==> config.mk <==
export PLATFORM = asap7
export DESIGN_NAME = ov7670_pixel_capture
export DESIGN_NICKNAME = d
export VERILOG_FILES = /design/src/rtl/ov7670_pixel_capture.sv
export SDC_FILE = /design/constraint.sdc
export NUM_CORES = 1
export LEC_CHECK = 0
export ABC_AREA = 1
export BUFFER_PORTS_ARGS = -buffer_cell BUFx2_ASAP7_75t_R
export CAP_MARGIN = 20
export CORE_MARGIN = 1
export CORE_UTILIZATION = 45
export CORNER = BC
export DETAILED_ROUTE_END_ITERATION = 6
export PLACE_DENSITY = 0.66
export SLEW_MARGIN = 40
export SYNTH_ARGS = -nofsm -noshare
export SYNTH_HDL_FRONTEND = slang
export SYNTH_SLANG_ARGS = --single-unit
==> constraint.sdc <==
# times in ps, capacitances in fF
create_clock -name wr_clk -period 265 [get_ports wr_clk]
set_clock_uncertainty 10 [all_clocks]
set_input_delay 13.25 -clock wr_clk [delete_from_list [all_inputs] [get_ports wr_clk]]
set_output_delay 13.25 -clock wr_clk [all_outputs]
set_load 3 [all_outputs]
==> src/rtl/ov7670_pixel_capture.sv <==
// OV7670 write-side capture: registers the camera bus, pairs RGB444 bytes into 12-bit pixels
// and drives raster-order writes into frame_buffer, one frame per VSYNC low period.
module ov7670_pixel_capture #(
  parameter int unsigned H_ACTIVE = 640,
  parameter int unsigned V_ACTIVE = 480,
  parameter int unsigned DEPTH    = H_ACTIVE * V_ACTIVE,
  parameter int unsigned ADDR_W   = $clog2(DEPTH),
  parameter int unsigned PIX_W    = 12
) (
  input  logic              wr_clk,
  input  logic              rst_n,
  input  logic              capture_en,
  input  logic              cam_vsync,
  input  logic              cam_href,
  input  logic [7:0]        cam_d,
  output logic              wr_en,
  output logic [ADDR_W-1:0] wr_addr,
  output logic [PIX_W-1:0]  data_out,
  output logic              frame_done,
  output logic              overflow,
  output logic              short_frame
);

  typedef enum logic [1:0] {StSync, StVblank, StActive, StSkip} state_e;

  localparam logic [ADDR_W:0]   DepthCnt = (ADDR_W + 1)'(DEPTH);
  localparam logic [ADDR_W-1:0] LastAddr = ADDR_W'(DEPTH - 1);

  state_e              state_q, state_d;
  logic                vsync_d1, vsync_d2, href_d1, capen_d1;
  logic [7:0]          cam_d_d1;
  logic                byte_sel_q, byte_sel_d;
  logic [3:0]          r_nib_q, r_nib_d;
  logic [ADDR_W:0]     pix_cnt_q, pix_cnt_d;
  logic [ADDR_W-1:0]   wr_addr_q, wr_addr_d;
  logic [PIX_W-1:0]    data_q, data_d;
  logic                wr_en_q, wr_en_d;
  logic                frame_done_q, frame_done_d;
  logic                overflow_q, overflow_d;
  logic                short_q, short_d;
  logic                vs_rise, vs_fall;

  assign vs_rise = vsync_d1 & ~vsync_d2;
  assign vs_fall = ~vsync_d1 & vsync_d2;

  always_comb begin
    state_d      = state_q;
    byte_sel_d   = byte_sel_q;
    r_nib_d      = r_nib_q;
    pix_cnt_d    = pix_cnt_q;
    data_d       = data_q;
    wr_en_d      = 1'b0;
    frame_done_d = 1'b0;
    overflow_d   = overflow_q;
    short_d      = short_q;
    // Address trails the count by one cycle and saturates once the frame is full.
    wr_addr_d    = (pix_cnt_q < DepthCnt) ? pix_cnt_q[ADDR_W-1:0] : LastAddr;
    unique case (state_q)
      StSync: begin
        if (vsync_d1) state_d = StVblank;
      end
      StVblank: begin
        if (vs_fall) begin
          pix_cnt_d  = '0;
          wr_addr_d  = '0;
          overflow_d = 1'b0;
          short_d    = 1'b0;
          byte_sel_d = 1'b0;
          state_d    = capen_d1 ? StActive : StSkip;
        end
      end
      StActive: begin
        if (vs_rise) begin
          frame_done_d = 1'b1;
          short_d      = (pix_cnt_q < DepthCnt);
          byte_sel_d   = 1'b0;
          state_d      = StVblank;
        end else if (href_d1 && !vsync_d1) begin
          byte_sel_d = ~byte_sel_q;
          if (!byte_sel_q) begin
            r_nib_d = cam_d_d1[3:0];
          end else if (pix_cnt_q < DepthCnt) begin
            wr_en_d   = 1'b1;
            data_d    = {r_nib_q, cam_d_d1};
            pix_cnt_d = pix_cnt_q + 1'b1;
          end else begin
            overflow_d = 1'b1;
          end
        end else begin
          byte_sel_d = 1'b0;
        end
      end
      StSkip: begin
        if (vs_rise) state_d = StVblank;
      end
      default: state_d = StSync;
    endcase
  end

  always_ff @(posedge wr_clk or negedge rst_n) begin
    if (!rst_n) begin
      vsync_d1     <= 1'b0;
      vsync_d2     <= 1'b0;
      href_d1      <= 1'b0;
      capen_d1     <= 1'b0;
      cam_d_d1     <= '0;
      state_q      <= StSync;
      byte_sel_q   <= 1'b0;
      r_nib_q      <= '0;
      pix_cnt_q    <= '0;
      wr_addr_q    <= '0;
      data_q       <= '0;
      wr_en_q      <= 1'b0;
      frame_done_q <= 1'b0;
      overflow_q   <= 1'b0;
      short_q      <= 1'b0;
    end else begin
      vsync_d1     <= cam_vsync;
      vsync_d2     <= vsync_d1;
      href_d1      <= cam_href;
      capen_d1     <= capture_en;
      cam_d_d1     <= cam_d;
      state_q      <= state_d;
      byte_sel_q   <= byte_sel_d;
      r_nib_q      <= r_nib_d;
      pix_cnt_q    <= pix_cnt_d;
      wr_addr_q    <= wr_addr_d;
      data_q       <= data_d;
      wr_en_q      <= wr_en_d;
      frame_done_q <= frame_done_d;
      overflow_q   <= overflow_d;
      short_q      <= short_d;
    end
  end

  assign wr_en       = wr_en_q;
  assign wr_addr     = wr_addr_q;
  assign data_out    = data_q;
  assign frame_done  = frame_done_q;
  assign overflow    = overflow_q;
  assign short_frame = short_q;

endmodule

; Word level (Yosys, flattened, before mapping)
; Index checks and enable logic that the tools add are counted.
[classes]
add_sub_neg = 1
magnitude_cmp = 1
eq_ne = 12
mux = 32
bitwise_logic = 6
reduce_logical = 12
[ops]
columns = cell, count
row1 = 20-bit 2-to-1 mux, 5
row2 = 19-bit 2-to-1 mux, 3
row3 = 20-bit case mux with 2 select lines, 1
row4 = 20-bit by 1-bit adder with 20-bit output (second input constant), 1
row5 = 20-bit by 19-bit < comparator with 1-bit output (second input constant), 1
row6 = 1-bit 2-to-1 mux, 16
row7 = 2-bit != test (second input constant), 8
row8 = 6-bit AND reduction, 2
row9 = 2-bit 2-to-1 mux, 3
row10 = 1-bit case mux with 2 select lines, 3
row11 = 2-bit case mux with 3 select lines, 1
row12 = 3-bit AND reduction, 2
row13 = 5-bit AND reduction, 1
row14 = 2-bit equality test (second input constant), 2
row15 = 1-bit inverter, 4
row16 = 4-bit AND reduction, 1
row17 = 1-bit AND, 2
row18 = 2-bit by 1-bit equality test with 1-bit output (second input constant), 1
row19 = 2-bit zero test, 1
row20 = 2-bit by 1-bit != test with 1-bit output (second input constant), 1
row21 = 2-bit AND reduction, 1
row22 = 2-bit nonzero test, 1
row23 = 2-bit OR reduction, 1
row24 = 1-bit logical AND, 1
row25 = 1-bit zero test, 1
[totals]
regBits = 74
inputBits = 13
output_inout_bits = 35
word_cells = 79

; Longest topological paths before layout
; Gate-level depths: netlist of the first run.
[logic_depth]
ltp_word = 6
mapped_depth = 9
mapped_depth_nobuf = 8

; Worst setup path before layout of the first run
; Ideal clock, no wire load.
[synth_path]
path_kind = flip-flop to flip-flop
startpoint = register state_q[0]
endpoint = register pix_cnt_q[0]
setup_ps = 14.7
t_arrival_ps = 176.3
required_time_ps = 240.3
slack_ps = 64.0
path_stages_with_launch = 9
path_buffers = 1
synth_period_minus_slack_ps = 201.0
cell_sequence = DFFASRHQNx1 INVx2 NOR2x2 NAND3x2 AOI21x1 INVx3 BUFx6f NAND2x1 OA21x2
[synth_via]
elab_chain_cells = 3
word_cells_on_any_way = 10
cone_classes = eq/ne (7) / mux (1) / reduce/logical (2)
[synth_rtl]
columns = item, line_no
row1 = from (decl), 29  ; state_e state_q, state_d;
row2 = from (signal assigned), 107  ; state_q <= StSync;
row3 = from (signal assigned), 123  ; state_q <= state_d;
row4 = 2-bit equality test / 2-bit by 1-bit equality test with 1-bit output (equally long branches), 58  ; unique case (state_q)
row5 = 2-bit != test (no source line) / 2-bit nonzero test (equally long branches), --
row6 = 6-bit AND reduction (no source line), --
row7 = to (signal assigned), 126  ; pix_cnt_q <= pix_cnt_d;
row8 = to (decl), 34  ; logic [ADDR_W:0] pix_cnt_q, pix_cnt_d;
; Several ways; a longest one is shown, not always the timed one.
; A chain may end at the register's enable or synchronous reset.

; Worst setup path after layout of the first run
[layout_path]
startpoint = register state_q[0]
endpoint = register data_q[2] (netlist: data_out[2])
[layout_via]
elab_chain_cells = 2
[layout_rtl]
columns = item, line_no
row1 = 2-bit equality test, 58
row2 = 5-bit AND reduction (no source line), --
row3 = to (signal assigned), 128  ; data_q <= data_d;
row4 = to (decl), 36  ; logic [PIX_W-1:0] data_q, data_d;
; No other way between the ends.

==> results.rst, run 1 <==
.. list-table::
   :header-rows: 1

   * - Metric
     - Value
   * - Result of the run
     - completed
   * - Worst path setup slack after routing
     - 36.8 ps
   * - Top cells by instance count after synthesis
     - DFFASRHQNx1 (74), INVx1 (64), NOR2x1 (44), NAND2x1 (21)
   * - Worst supply voltage drop on vdd
     - 5440 uV
   * - Core outline area
     - 112 um^2
   * - Depth of the critical timing path with buffers and inverters included
     - 7
   * - Most common cell in the netlist
     - DFFASRHQNx1
   * - Count of unique library cells instantiated by Yosys
     - 33
   * - Clock network fraction of design power
     - 32.2%
   * - Fmax
     - 4.38 GHz
   * - Proportion of layout cells with a drive suffix above 1
     - 36.6%
   * - Final critical-path share of the clock period
     - 86.1%
   * - Final design area excluding fillers
     - 66.1 um^2
   * - Element type at the critical path end
     - register
   * - Area of the die
     - 161 um^2
   * - Detailed placement HPWL
     - 615 um
   * - Vias in the first global route
     - 3,247
   * - Internal power summed over all cells
     - 0.564 mW
   * - Max-slew violation total from the final report
     - 0
   * - Maximum fanout along the worst path
     - 20
   * - Vias
     - 3,388
   * - Routed wl M3
     - 441 um
   * - Gate family responsible for the most delay along the worst path
     - flip-flops
   * - DRC violation total after the first TritonRoute iteration
     - 73
   * - Routed length on M2
     - 342 um
   * - Number of instances in the synthesized netlist
     - 338
   * - Reg-to-reg critical path endpoint
     - data_out[2]$_DFFE_PN0P_
   * - Top area cells in the synthesized netlist
     - DFFASRHQNx1 (54%), NOR2x1 (7.5%), INVx1 (5.4%)
   * - CTS Buf Count
     - 9
   * - Area added between synthesis and finish
     - 28.2%
   * - CTS tree
     - done
   * - Routed WL per cell
     - 1.47 um
   * - Crit path cell chain
     - INVx2 > NOR2x2 > NAND3x2 > AOI21x1 > INVx3 > NOR2x1 > AO21x2
   * - Most used routing layer in global routing
     - M2
   * - Final hold violations
     - 0
   * - Final setup violation count
     - 0
   * - Chip width
     - 12.7 um
   * - Number of cells in the finished layout apart from fillers
     - 606
   * - Inst Count DP
     - 530
   * - Worst EP required
     - 289 ps
   * - Cell area after placement
     - 59.7 um^2
   * - Post-Route WL
     - 889 um
   * - Unrepaired setup endpoints after global routing
     - false
   * - Max-capacitance violation count
     - 0
   * - Number of nets still failing antenna checks after routing
     - 0
   * - R2R Path Start
     - state_q[0]$_DFFE_PN0P_
   * - Share of synthesized flip-flops with an asynchronous set or reset
     - 100%
   * - Fillers
     - 612
   * - M4 usage in global routing
     - 3.00%
   * - Number of buffers on the longest clock path
     - 2
   * - M4 WL
     - 84 um
   * - Synthesized area per cell
     - 0.152 um^2
   * - Number of flip-flops and latches in the synthesized netlist
     - 74
   * - Static power due to leakage
     - 30.0 nW
   * - Final hold slack
     - 10.7 ps
   * - Global-route usage over all layers
     - 7.15%
   * - Place WS
     - 41.2 ps
   * - Drt drc
     - 0
   * - IO Port Bufs
     - 47
   * - Global routing M2 resource utilization
     - 15.7%
   * - Vias per inst
     - 5.59
   * - Chip Height
     - 12.7 um
   * - Worst reg-to-reg setup slack
     - 37 ps
   * - Switching fraction of total power
     - 37.9%
   * - Latest clock arrival within the worst-skew pair
     - 48 ps
   * - Sum of negative setup slack
     - 0 ps
   * - Worst-path cell with the longest stage delay
     - DFFASRHQNx1
   * - I/O pin count
     - 48
   * - M3 demand-to-capacity share in global routing
     - 14.4%
   * - Routability-driven placement congestion ratio
     - 0.592
   * - Data arrival, critical path
     - 252 ps
   * - Worst hold path class
     - in2async
   * - Number of placement rows
     - 39
   * - GR Overflow Total
     - 0
   * - Iteration count of the initial detailed-routing pass
     - 3
   * - Critical path's largest stage delay
     - 58 ps
   * - Clock transition at the registers of the reported paths
     - 20 ps
   * - Net switching power
     - 0.344 mW
   * - Net count reported at finish
     - 536
   * - CTS root buf
     - BUFx4
   * - Transition time at the pin with the least slew margin
     - 96.8 ps
   * - Post-Synthesis Cell Area
     - 51.5 um^2
   * - Sum of buffers and inverters on the critical path
     - 2
   * - Synth area leader
     - DFFASRHQNx1
   * - Global-route wire length before repair
     - 1500 um
   * - Fraction of synthesized cell area taken by the top area cell type
     - 54.4%
   * - H-tree levels
     - 3
   * - Warnings from Yosys
     - 1
   * - Seq/Total Area, Yosys
     - 54.4%
   * - Sequential cell fraction of total power
     - 40.3%
   * - Number of clock sinks
     - 74
   * - Pin count of the biggest net entering global routing
     - 46
   * - Most used DFF post-synth
     - DFFASRHQNx1
   * - Comb pwr share
     - 27.5%
   * - Post-cts sizing count
     - 0
   * - Final min period
     - 228 ps
   * - Initial Utilization
     - 46.0%
   * - Kind of start point of the critical path
     - register
   * - Kind of critical path
     - reg2reg
   * - Max-slew headroom at the worst pin
     - 69.7%
   * - Ant diodes
     - 0
   * - R2r worst-path depth
     - 7
   * - Power density over cell area
     - 13,700 mW/mm^2
## timing repair
item | 4_1_cts | 5_1_grt
hold buffers | 59 | 1
hold endpoints to repair | 40 | 2
setup buffers | 0 | 0
## registers in the layout (all words and copies together), names as in the netlist
name         flops
byte_sel_q       1
cam_d_d1         8
capen_d1         1
data_out        12
frame_done       1
href_d1          1
overflow         1
pix_cnt_q       20
r_nib_q          4
short_frame      1
state_q          2
vsync_d1         1
vsync_d2         1
wr_addr         19
wr_en            1
## final cells by class
| cell class | instances | area (um^2) | area share [%] |
|---|---|---|---|
| flip-flops and latches | 74 | 28.1 | 42.5 |
| multi-input cells | 182 | 19.0 | 28.7 |
| well taps | 78 | 2.27 | 3.44 |
| repair buffers | 112 | 8.35 | 12.6 |
| tie cells | 74 | 3.24 | 4.90 |
| inverters | 70 | 3.22 | 4.88 |
| clock buffers | 10 | 1.15 | 1.74 |
| clock inverters | 6 | 0.787 | 1.19 |
## how the worst max path moves through the flow
| stage | startpoint | endpoint | slack [ps] |
|---|---|---|---|
| after floorplan | state_q[0]$_DFFE_PN0P_ | pix_cnt_q[0]$_DFFE_PN0P_ | 64 |
| after global placement | state_q[0]$_DFFE_PN0P_ | pix_cnt_q[0]$_DFFE_PN0P_ | 44 |
| after detailed placement | state_q[0]$_DFFE_PN0P_ | pix_cnt_q[0]$_DFFE_PN0P_ | 41 |
| after CTS | state_q[0]$_DFFE_PN0P_ | pix_cnt_q[0]$_DFFE_PN0P_ | 37 |
| after global routing | state_q[0]$_DFFE_PN0P_ | pix_cnt_q[0]$_DFFE_PN0P_ | 28 |
| final | state_q[0]$_DFFE_PN0P_ | data_out[2]$_DFFE_PN0P_ | 37 |
## logic make-up after synthesis
kind of cell,share of synthesized area (%)
AND/OR/NAND/NOR,21.5
flip-flops,54.4
AO/OA/AOI/OAI,14.4
buffers and inverters,8.63
other,0.0849
XOR/XNOR,0.934
## power groups by stage
| stage | registers, mW | clock network, mW | logic [mW] |
|---|---|---|---|
| 6_report | 0.366 | 0.292 | 0.250 |
| 5_1_grt | 0.368 | 0.310 | 0.263 |
| 4_1_cts | 0.366 | 0.297 | 0.250 |
| 3_5_place_dp | 0.374 | 0 | 0.231 |
| 3_3_place_gp | 0.374 | 0 | 0.229 |
| 2_1_floorplan | 0.371 | 0 | 0.187 |
## cells in the final DEF, fill, tap and decap left out, types with 2 or more instances in the layout
master | netlist | final
INVx1 | 64 | 64
OR4x1 | 3 | 3
OAI21x1 | 5 | 5
XNOR2x2 | 2 | 2
NOR2x2 | 11 | 11
BUFx2 | 2 | 107
INVx2 | 4 | 4
AND2x2 | 9 | 9
DFFASRHQNx1 | 74 | 74
AND3x1 | 11 | 11
NOR2x1 | 44 | 44
NAND2x2 | 3 | 3
AO21x1 | 12 | 12
TIEHIx1 | 1 | 74
OAI22x1 | 2 | 2
NOR3x1 | 2 | 2
AOI21x1 | 18 | 18
BUFx6f | 4 | 2
INVx5 | 0 | 3
NAND2x1 | 21 | 21
BUFx3 | 3 | 3
BUFx4 | 0 | 9
INVx3 | 1 | 2
OA21x2 | 18 | 18
AO21x2 | 12 | 12
NAND3x1 | 2 | 2
## worst register-to-register path: cells and delay by family, from the launching register on
kind | cells | stage delay [ps]
simple gates | 3 | 55
compound gates | 2 | 48
buf+inv | 2 | 44
flops | 1 | 58
## layer usage
metal	vias up	part of all wire (%)
M6	0	0
M7	-	0
M3	158	50
M5	0	2.2
M4	30	9.4
M1	1330	-
M2	1870	38
## stage by stage
step	power, mW	util [%]
finish	0.908	59.0
detailed placement	0.606	53.3
global route	0.941	59.0
global placement	0.603	53.3
floorplan	0.558	-
CTS	0.913	58.9
Power figures use the tool's default switching activity.
==> run 2, diff against run 1 <==
--- a/config.mk
+++ b/config.mk
@@ -7,12 +7,12 @@
 export LEC_CHECK = 0
 export ABC_AREA = 1
 export BUFFER_PORTS_ARGS = -buffer_cell BUFx2_ASAP7_75t_R
-export CAP_MARGIN = 20
 export CORE_MARGIN = 1
 export CORE_UTILIZATION = 45
 export CORNER = BC
 export DETAILED_ROUTE_END_ITERATION = 6
 export PLACE_DENSITY = 0.66
+export REMOVE_ABC_BUFFERS = 1
 export SLEW_MARGIN = 40
 export SYNTH_ARGS = -nofsm -noshare
 export SYNTH_HDL_FRONTEND = slang
==> run 2 against run 1 <==
Power rose by 1.2%. Global-route usage shrank 0.074 points. Sequential power about the same. Critical path type unchanged. Highest routed layer unchanged.
==> results.rst, run 2 (same netlist as run 1, synthesis figures left out) <==
.. list-table::
   :header-rows: 1

   * - Metric
     - Value
   * - Inst Count DP
     - 529 (-0.19%)
   * - Core outline area
     - 112 um^2 (unchanged)
   * - Final critical-path share of the clock period
     - 92.2% (+6.1 points)
   * - Reg-to-reg critical path endpoint
     - pix_cnt_q[3]$_DFFE_PN0P_
   * - Worst supply voltage drop on vdd
     - 5320 uV (-2.1%)
   * - Critical Path Sink
     - pix_cnt_q[3]$_DFFE_PN0P_
   * - Fillers
     - 593 (-3.1%)
   * - Sum of buffers and inverters on the critical path
     - 3 (+1)
   * - Sum of negative setup slack
     - 0 ps (unchanged)
   * - Worst-path cell with the longest stage delay
     - DFFASRHQNx1
   * - Worst hold path class
     - in2reg
   * - Data arrival, critical path
     - 267 ps (+14 ps)
   * - Proportion of layout cells with a drive suffix above 1
     - 35.1% (-1.5 points)
   * - Detailed placement HPWL
     - 603 um (-1.9%)
   * - Global-route wire length before repair
     - 1470 um (-2.0%)
   * - Number of placement rows
     - 39 (unchanged)
   * - Multi-input combinational cell area
     - 19.0 um^2 (unchanged)
   * - Number of cells in the finished layout apart from fillers
     - 594 (-2.0%)
   * - Transition time at the pin with the least slew margin
     - 120 ps (+22.8 ps)
   * - Ant diodes
     - 0 (unchanged)
   * - Number of buffers on the longest clock path
     - 2 (unchanged)
   * - Result of the run
     - completed
   * - CTS Buf Count
     - 9 (unchanged)
   * - Global-route usage over all layers
     - 7.07% (-0.074 points)
   * - GR Overflow Total
     - 0 (unchanged)
   * - Total chip power
     - 0.919 mW (+1.2%)
   * - Initial Utilization
     - 46.0% (unchanged)
   * - Vias
     - 3,242 (-4.3%)
   * - Maximum fanout along the worst path
     - 21 (+5.0%)
   * - Static power due to leakage
     - 29.6 nW (-1.4%)
   * - Element type at the critical path end
     - register
   * - Clock transition at the registers of the reported paths
     - 18 ps (-2 ps)
   * - Cell area after placement
     - 59.6 um^2 (-0.24%)
   * - Pin count of the biggest net entering global routing
     - 41 (-11%)
   * - Cell type with the highest occurrence count on the critical path
     - OAI21x1
   * - Final setup violation count
     - 0 (unchanged)
   * - CTS root buf
     - BUFx4
   * - Kind of critical path
     - reg2reg
   * - Post-CTS Setup Inserts
     - 0 (unchanged)
   * - Chip Height
     - 12.7 um (unchanged)
   * - Power density over cell area
     - 14,100 mW/mm^2 (+2.7%)
   * - Critical path's largest stage delay
     - 53 ps (-5 ps)
   * - Number of clock sinks
     - 74 (unchanged)
   * - Max-slew violation total from the final report
     - 0 (unchanged)
   * - Area of the die
     - 161 um^2 (unchanged)
   * - Iteration count of the initial detailed-routing pass
     - 3 (unchanged)
   * - Chip width
     - 12.7 um (unchanged)
   * - Net count reported at finish
     - 526 (-1.9%)
   * - Reg area
     - 28.1 um^2 (unchanged)
   * - Unrepaired setup endpoints after global routing
     - false
   * - Worst reg-to-reg setup slack
     - 21 ps (-16 ps)
   * - Latest clock arrival within the worst-skew pair
     - 47 ps (about the same)
   * - Gate family responsible for the most delay along the worst path
     - simple AND/OR/NAND/NOR gates
   * - Depth of the critical timing path with buffers and inverters included
     - 8 (+1)
   * - IO Port Bufs
     - 47 (unchanged)
   * - Vias in the first global route
     - 3,237 (-0.31%)
   * - Routed WL per cell
     - 1.46 um (-0.62%)
   * - Fmax
     - 4.09 GHz (-6.6%)
   * - Post-Route WL
     - 866 um (-2.6%)
   * - I/O pin count
     - 48 (unchanged)
   * - Number of nets still failing antenna checks after routing
     - 0 (unchanged)
   * - R2R Path Start
     - state_q[1]$_DFFE_PN0P_
   * - Area added between synthesis and finish
     - 26.4%
   * - R2r worst-path depth
     - 8 (+1)
   * - WHS Path Cells
     - 5
   * - CTS tree
     - done
   * - Final hold violations
     - 0 (unchanged)
   * - Max-slew headroom at the worst pin
     - 62.6% (-7.1 points)
   * - Post-cts sizing count
     - 0 (unchanged)
   * - Final hold slack
     - 1.66 ps (-9.07 ps)
   * - Max FFs per register
     - 20 (unchanged)
   * - DRC violation total after the first TritonRoute iteration
     - 60 (-18%)
   * - Reg with most FFs
     - pix_cnt_q
   * - H-tree levels
     - 3 (unchanged)
   * - Drt drc
     - 0 (unchanged)
   * - Commonest cells after routing, fill and taps aside
     - BUFx2 (98), DFFASRHQNx1 (74), TIEHIx1 (74)
   * - Final min period
     - 244 ps (+16.2 ps)
   * - Launching element of the worst setup path
     - state_q[1]$_DFFE_PN0P_
   * - Most common cell after layout, fill and taps aside
     - BUFx2
   * - Max-capacitance violation count
     - 0 (unchanged)
   * - Worst EP required
     - 288 ps (-2 ps)
   * - Routability-driven placement congestion ratio
     - 0.535 (-9.7%)
   * - Start point of the worst min-delay path
     - cam_d[4]
   * - Crit path cell chain
     - INVx2 > NOR2x2 > AND3x2 > INVx6 > OAI21x1 > BUFx3 > AND2x4 > OAI21x1
   * - Final design area excluding fillers
     - 65.1 um^2 (-1.4%)
   * - Vias per inst
     - 5.46 (-2.4%)
   * - Kind of start point of the critical path
     - register
-- run 2: cell count changes in the layout (fill, tap and decap cells not counted), sizes merged --
cell,previous run,this run
BUF,122,115
CKINVDC,1,0
INV,75,71
-- run 2: timing repair --
item	in CTS	in global routing
setup endpoints to repair	0	0
hold endpoints to repair	45	3
hold buffers	48	3
-- run 2: routing by layer --
metal | vias up | global-route usage [%] | share of wire [%] | wire length (um)
M1 | 1308 | - | - | -
M2 | 1791 | 15.2 | 39 | 342
M3 | 101 | 14.5 | 51 | 440
M4 | 42 | 2.20 | 6.1 | 53
M5 | 0 | 2.77 | 3.3 | 29
M6 | 0 | 0 | 0 | 0
M7 | - | 0 | 0 | 0
-- run 2: how the worst min path moves through the flow --
stage	endpoint	slack, ps
CTS	capen_d1$_DFF_PN0_	0.3
detailed placement	vsync_d1$_DFF_PN0_	4
global route	cam_d_d1[4]$_DFF_PN0_	0.1
finish	cam_d_d1[4]$_DFF_PN0_	2
global placement	cam_d_d1[4]$_DFF_PN0_	4
floorplan	byte_sel_q$_DFFE_PN0P_	-14
-- run 2: per-stage QoR --
stage,setup WS (ps),util (%)
after floorplan,21.9,-
after global placement,31.2,53.2
after detailed placement,29.0,53.2
after CTS,25.9,57.9
after global routing,14.3,58.1
final,20.6,58.1
-- run 2: worst register-to-register path: cells and delay by family (launching register included) --
kind                   cells  stage delay [ps]
AO/OA/AOI/OAI              2               25
flip-flops                 1               53
AND/OR/NAND/NOR            3               75
buffers and inverters      3               67
-- run 2: power breakdown --
| group | switching, mW | total (mW) | internal [mW] |
|---|---|---|---|
| registers | 0.0330 | 0.367 | 0.334 |
| logic | 0.141 | 0.244 | 0.102 |
| clock network | 0.141 | 0.308 | 0.167 |
| total | 0.315 | 0.919 | 0.604 |
-- run 2: area by class of cell --
type,count,share of cell area [%]
multi-input cells,182,29.1
inverters,70,4.95
clock inverters,1,0.112
tie cells,74,4.97
clock buffers,13,2.66
repair buffers,102,11.6
well taps,78,3.49
flip-flops and latches,74,43.1
==> run 3, diff against run 2 <==
--- a/config.mk
+++ b/config.mk
@@ -6,12 +6,13 @@
 export NUM_CORES = 1
 export LEC_CHECK = 0
 export ABC_AREA = 1
+export ABC_CLOCK_PERIOD_IN_PS = 265
 export BUFFER_PORTS_ARGS = -buffer_cell BUFx2_ASAP7_75t_R
 export CORE_MARGIN = 1
-export CORE_UTILIZATION = 45
+export CORE_UTILIZATION = 40
 export CORNER = BC
+export CTS_BUF_LIST = BUFx8_ASAP7_75t_R
 export DETAILED_ROUTE_END_ITERATION = 6
-export PLACE_DENSITY = 0.66
 export REMOVE_ABC_BUFFERS = 1
 export SLEW_MARGIN = 40
 export SYNTH_ARGS = -nofsm -noshare
==> run 3 against run 2 <==
Routed wire length grew 6.0%. Maximum frequency grew 3.1%. Utilization shrank 5.6 points. Power grew 3.8%. Sequential cell count is the same. Via count grew 3.4%. Global-route usage shrank 0.29 points. Non-clock buffer count shrank 1. Cell count grew 0.84%. Combinational power grew 5%. First-iteration DRC count grew 6.7%. Critical path depth is the same. Highest routed layer unchanged.
==> results.rst, run 3 (same netlist as run 1, synthesis figures left out) <==
.. list-table::
   :header-rows: 1

   * - Metric
     - Value
   * - Depth of the critical timing path with buffers and inverters included
     - 8 (unchanged)
   * - Post-Route WL
     - 918 um (+6.0%)
   * - Number of buffers on the longest clock path
     - 2 (unchanged)
   * - Worst supply voltage drop on vdd
     - 7130 uV (+34%)
   * - Proportion of layout cells with a drive suffix above 1
     - 35.0% (-0.068 points)
   * - Ant diodes
     - 0 (unchanged)
   * - Total chip power
     - 0.954 mW (+3.8%)
   * - Sum of buffers and inverters on the critical path
     - 3 (unchanged)
   * - Drt drc
     - 0 (unchanged)
   * - Global-route usage over all layers
     - 6.79% (-0.29 points)
   * - Initial Utilization
     - 41.2% (-4.8 points)
   * - Vias per inst
     - 5.60 (+2.5%)
   * - Reg-to-reg critical path endpoint
     - pix_cnt_q[4]$_DFFE_PN0P_
   * - Commonest cells after routing, fill and taps aside
     - BUFx2 (95), DFFASRHQNx1 (74), TIEHIx1 (74)
   * - Kind of start point of the critical path
     - register
   * - Kind of critical path
     - reg2reg
   * - Final design area excluding fillers
     - 65.6 um^2 (+0.69%)
   * - Global-route wire length before repair
     - 1530 um (+4.1%)
   * - Share of the core filled with cells
     - 52.5% (-5.6 points)
   * - Routed WL per cell
     - 1.53 um (+5.1%)
   * - CTS root buf
     - BUFx8
   * - Power density over cell area
     - 14,500 mW/mm^2 (+3.1%)
   * - Net count reported at finish
     - 525 (-0.19%)
   * - R2R Path Start
     - state_q[1]$_DFFE_PN0P_
   * - Critical path's largest stage delay
     - 51 ps (about the same)
   * - Worst reg-to-reg setup slack
     - 28 ps (+7 ps)
   * - Worst hold path class
     - in2async
   * - Fmax
     - 4.22 GHz (+3.1%)
   * - Transition time at the pin with the least slew margin
     - 107 ps (-12.7 ps)
   * - GR Overflow Total
     - 0 (unchanged)
   * - Result of the run
     - completed
   * - Number of nets still failing antenna checks after routing
     - 0 (unchanged)
   * - Final hold slack
     - 0.487 ps (-1.17 ps)
   * - Latest clock arrival within the worst-skew pair
     - 41 ps (-6 ps)
   * - Final setup violation count
     - 0 (unchanged)
   * - Clock transition at the registers of the reported paths
     - 12 ps (-6 ps)
   * - Reg with most FFs
     - pix_cnt_q
   * - CTS Buf Count
     - 9 (unchanged)
   * - Max FFs per register
     - 20 (unchanged)
   * - Max-slew headroom at the worst pin
     - 66.6% (+4.0 points)
   * - Vias in the first global route
     - 3,217 (-0.62%)
   * - I/O pin count
     - 48 (unchanged)
   * - Final hold violations
     - 0 (unchanged)
   * - Gate family responsible for the most delay along the worst path
     - buffers and inverters
   * - Worst-path cell with the longest stage delay
     - DFFASRHQNx1
   * - Max-slew violation total from the final report
     - 0 (unchanged)
   * - Routability-driven placement congestion ratio
     - 0.529 (-1.1%)
   * - Pin count of the biggest net entering global routing
     - 41 (unchanged)
   * - H-tree levels
     - 3 (unchanged)
   * - Cell area after placement
     - 60.0 um^2 (+0.59%)
   * - Chip width
     - 13.3 um (+5.1%)
   * - Number of clock sinks
     - 74 (unchanged)
   * - Final critical-path share of the clock period
     - 89.5% (-2.7 points)
   * - Maximum fanout along the worst path
     - 19 (-9.5%)
   * - DRC violation total after the first TritonRoute iteration
     - 64 (+6.7%)
   * - Sum of negative setup slack
     - 0 ps (unchanged)
   * - Area of the die
     - 178 um^2 (+10%)
   * - R2r worst-path depth
     - 8 (unchanged)
   * - CTS tree
     - done
   * - Number of placement rows
     - 41 (+5.1%)
   * - Core outline area
     - 125 um^2 (+12%)
   * - Data arrival, critical path
     - 254 ps (-13 ps)
   * - Area added between synthesis and finish
     - 27.3%
   * - Worst path setup slack after routing
     - 27.9 ps (+7.28 ps)
   * - Unrepaired setup endpoints after global routing
     - false
   * - Crit path cell chain
     - INVx2 > NOR2x2 > AND3x2 > INVx6 > OAI21x1 > BUFx6f > NOR2x1 > AO21x2
   * - Detailed placement HPWL
     - 636 um (+5.4%)
   * - Inst Count DP
     - 535 (+1.1%)
   * - Chip Height
     - 13.3 um (+5.1%)
   * - Place WS
     - 35.4 ps (+6.34 ps)
   * - Iteration count of the initial detailed-routing pass
     - 3 (unchanged)
   * - Max-capacitance violation count
     - 0 (unchanged)
   * - Worst EP required
     - 282 ps (-6 ps)
   * - Final min period
     - 237 ps (-7.28 ps)
   * - Most common cell after layout, fill and taps aside
     - BUFx2
   * - Element type at the critical path end
     - register
   * - Vias
     - 3,352 (+3.4%)
   * - Static power due to leakage
     - 30.1 nW (+1.5%)
   * - IO Port Bufs
     - 47 (unchanged)
   * - Number of cells in the finished layout apart from fillers
     - 599 (+0.84%)
[run 3: cell count changes in the layout (fill, tap and decap cells not counted)]
cell | previous run | this run
INVx2 | 4 | 5
BUFx8 | 2 | 9
INVx5 | 0 | 2
INVx4 | 0 | 2
BUFx12 | 2 | 0
BUFx3 | 3 | 4
INVx1 | 64 | 65
BUFx6f | 1 | 2
BUFx2 | 98 | 95
BUFx4 | 9 | 0
[run 3: final cells by class]
cell class / count / area [um^2]
tap: 82 / 2.39
clock buffer: 9 / 1.57
inverter: 70 / 3.22
sequential: 74 / 28.1
tie: 74 / 3.24
multi-input combinational: 182 / 19.0
fill: 674 / 59.4
timing repair buffer: 101 / 7.57
clock inverter: 7 / 0.554
[run 3: worst min-delay path: cells and delay by family]
kind,cells,cell delay [ps]
buffers and inverters,4,56
[run 3: worst max-delay path by stage]
stage / from / endpoint / slack (ps)
after floorplan: pix_cnt_q[16]$_DFFE_PN0P_ / pix_cnt_q[16]$_DFFE_PN0P_ / 22
after global placement: state_q[0]$_DFFE_PN0P_ / pix_cnt_q[2]$_DFFE_PN0P_ / 38
after detailed placement: state_q[1]$_DFFE_PN0P_ / pix_cnt_q[4]$_DFFE_PN0P_ / 35
after CTS: state_q[1]$_DFFE_PN0P_ / pix_cnt_q[4]$_DFFE_PN0P_ / 32
after global routing: state_q[1]$_DFFE_PN0P_ / pix_cnt_q[4]$_DFFE_PN0P_ / 19
final: state_q[1]$_DFFE_PN0P_ / pix_cnt_q[4]$_DFFE_PN0P_ / 28
[run 3: layer usage]
layer,vias up,routed length (um),global-route usage [%],share of wire (%)
M2,1851,351,14.9,38
M4,40,65,2.42,7.1
M1,1308,-,-,-
M3,153,463,13.5,50
M5,0,38,2.60,4.1
M7,-,0,0,0
M6,0,0,0,0
[run 3: timing repair]
item	CTS	global route
setup buffers	0	0
hold buffers	48	0
gates resized for setup	0	0
hold endpoints to repair	45	0
[run 3: power by group]
group / total [mW] / switching (mW) / internal (mW) / leakage [nW]
Sequential: 0.365 / 0.0292 / 0.336 / 7.70
Combinational: 0.256 / 0.148 / 0.108 / 20.6
Clock: 0.333 / 0.165 / 0.168 / 1.76
Total: 0.954 / 0.342 / 0.612 / 30.1
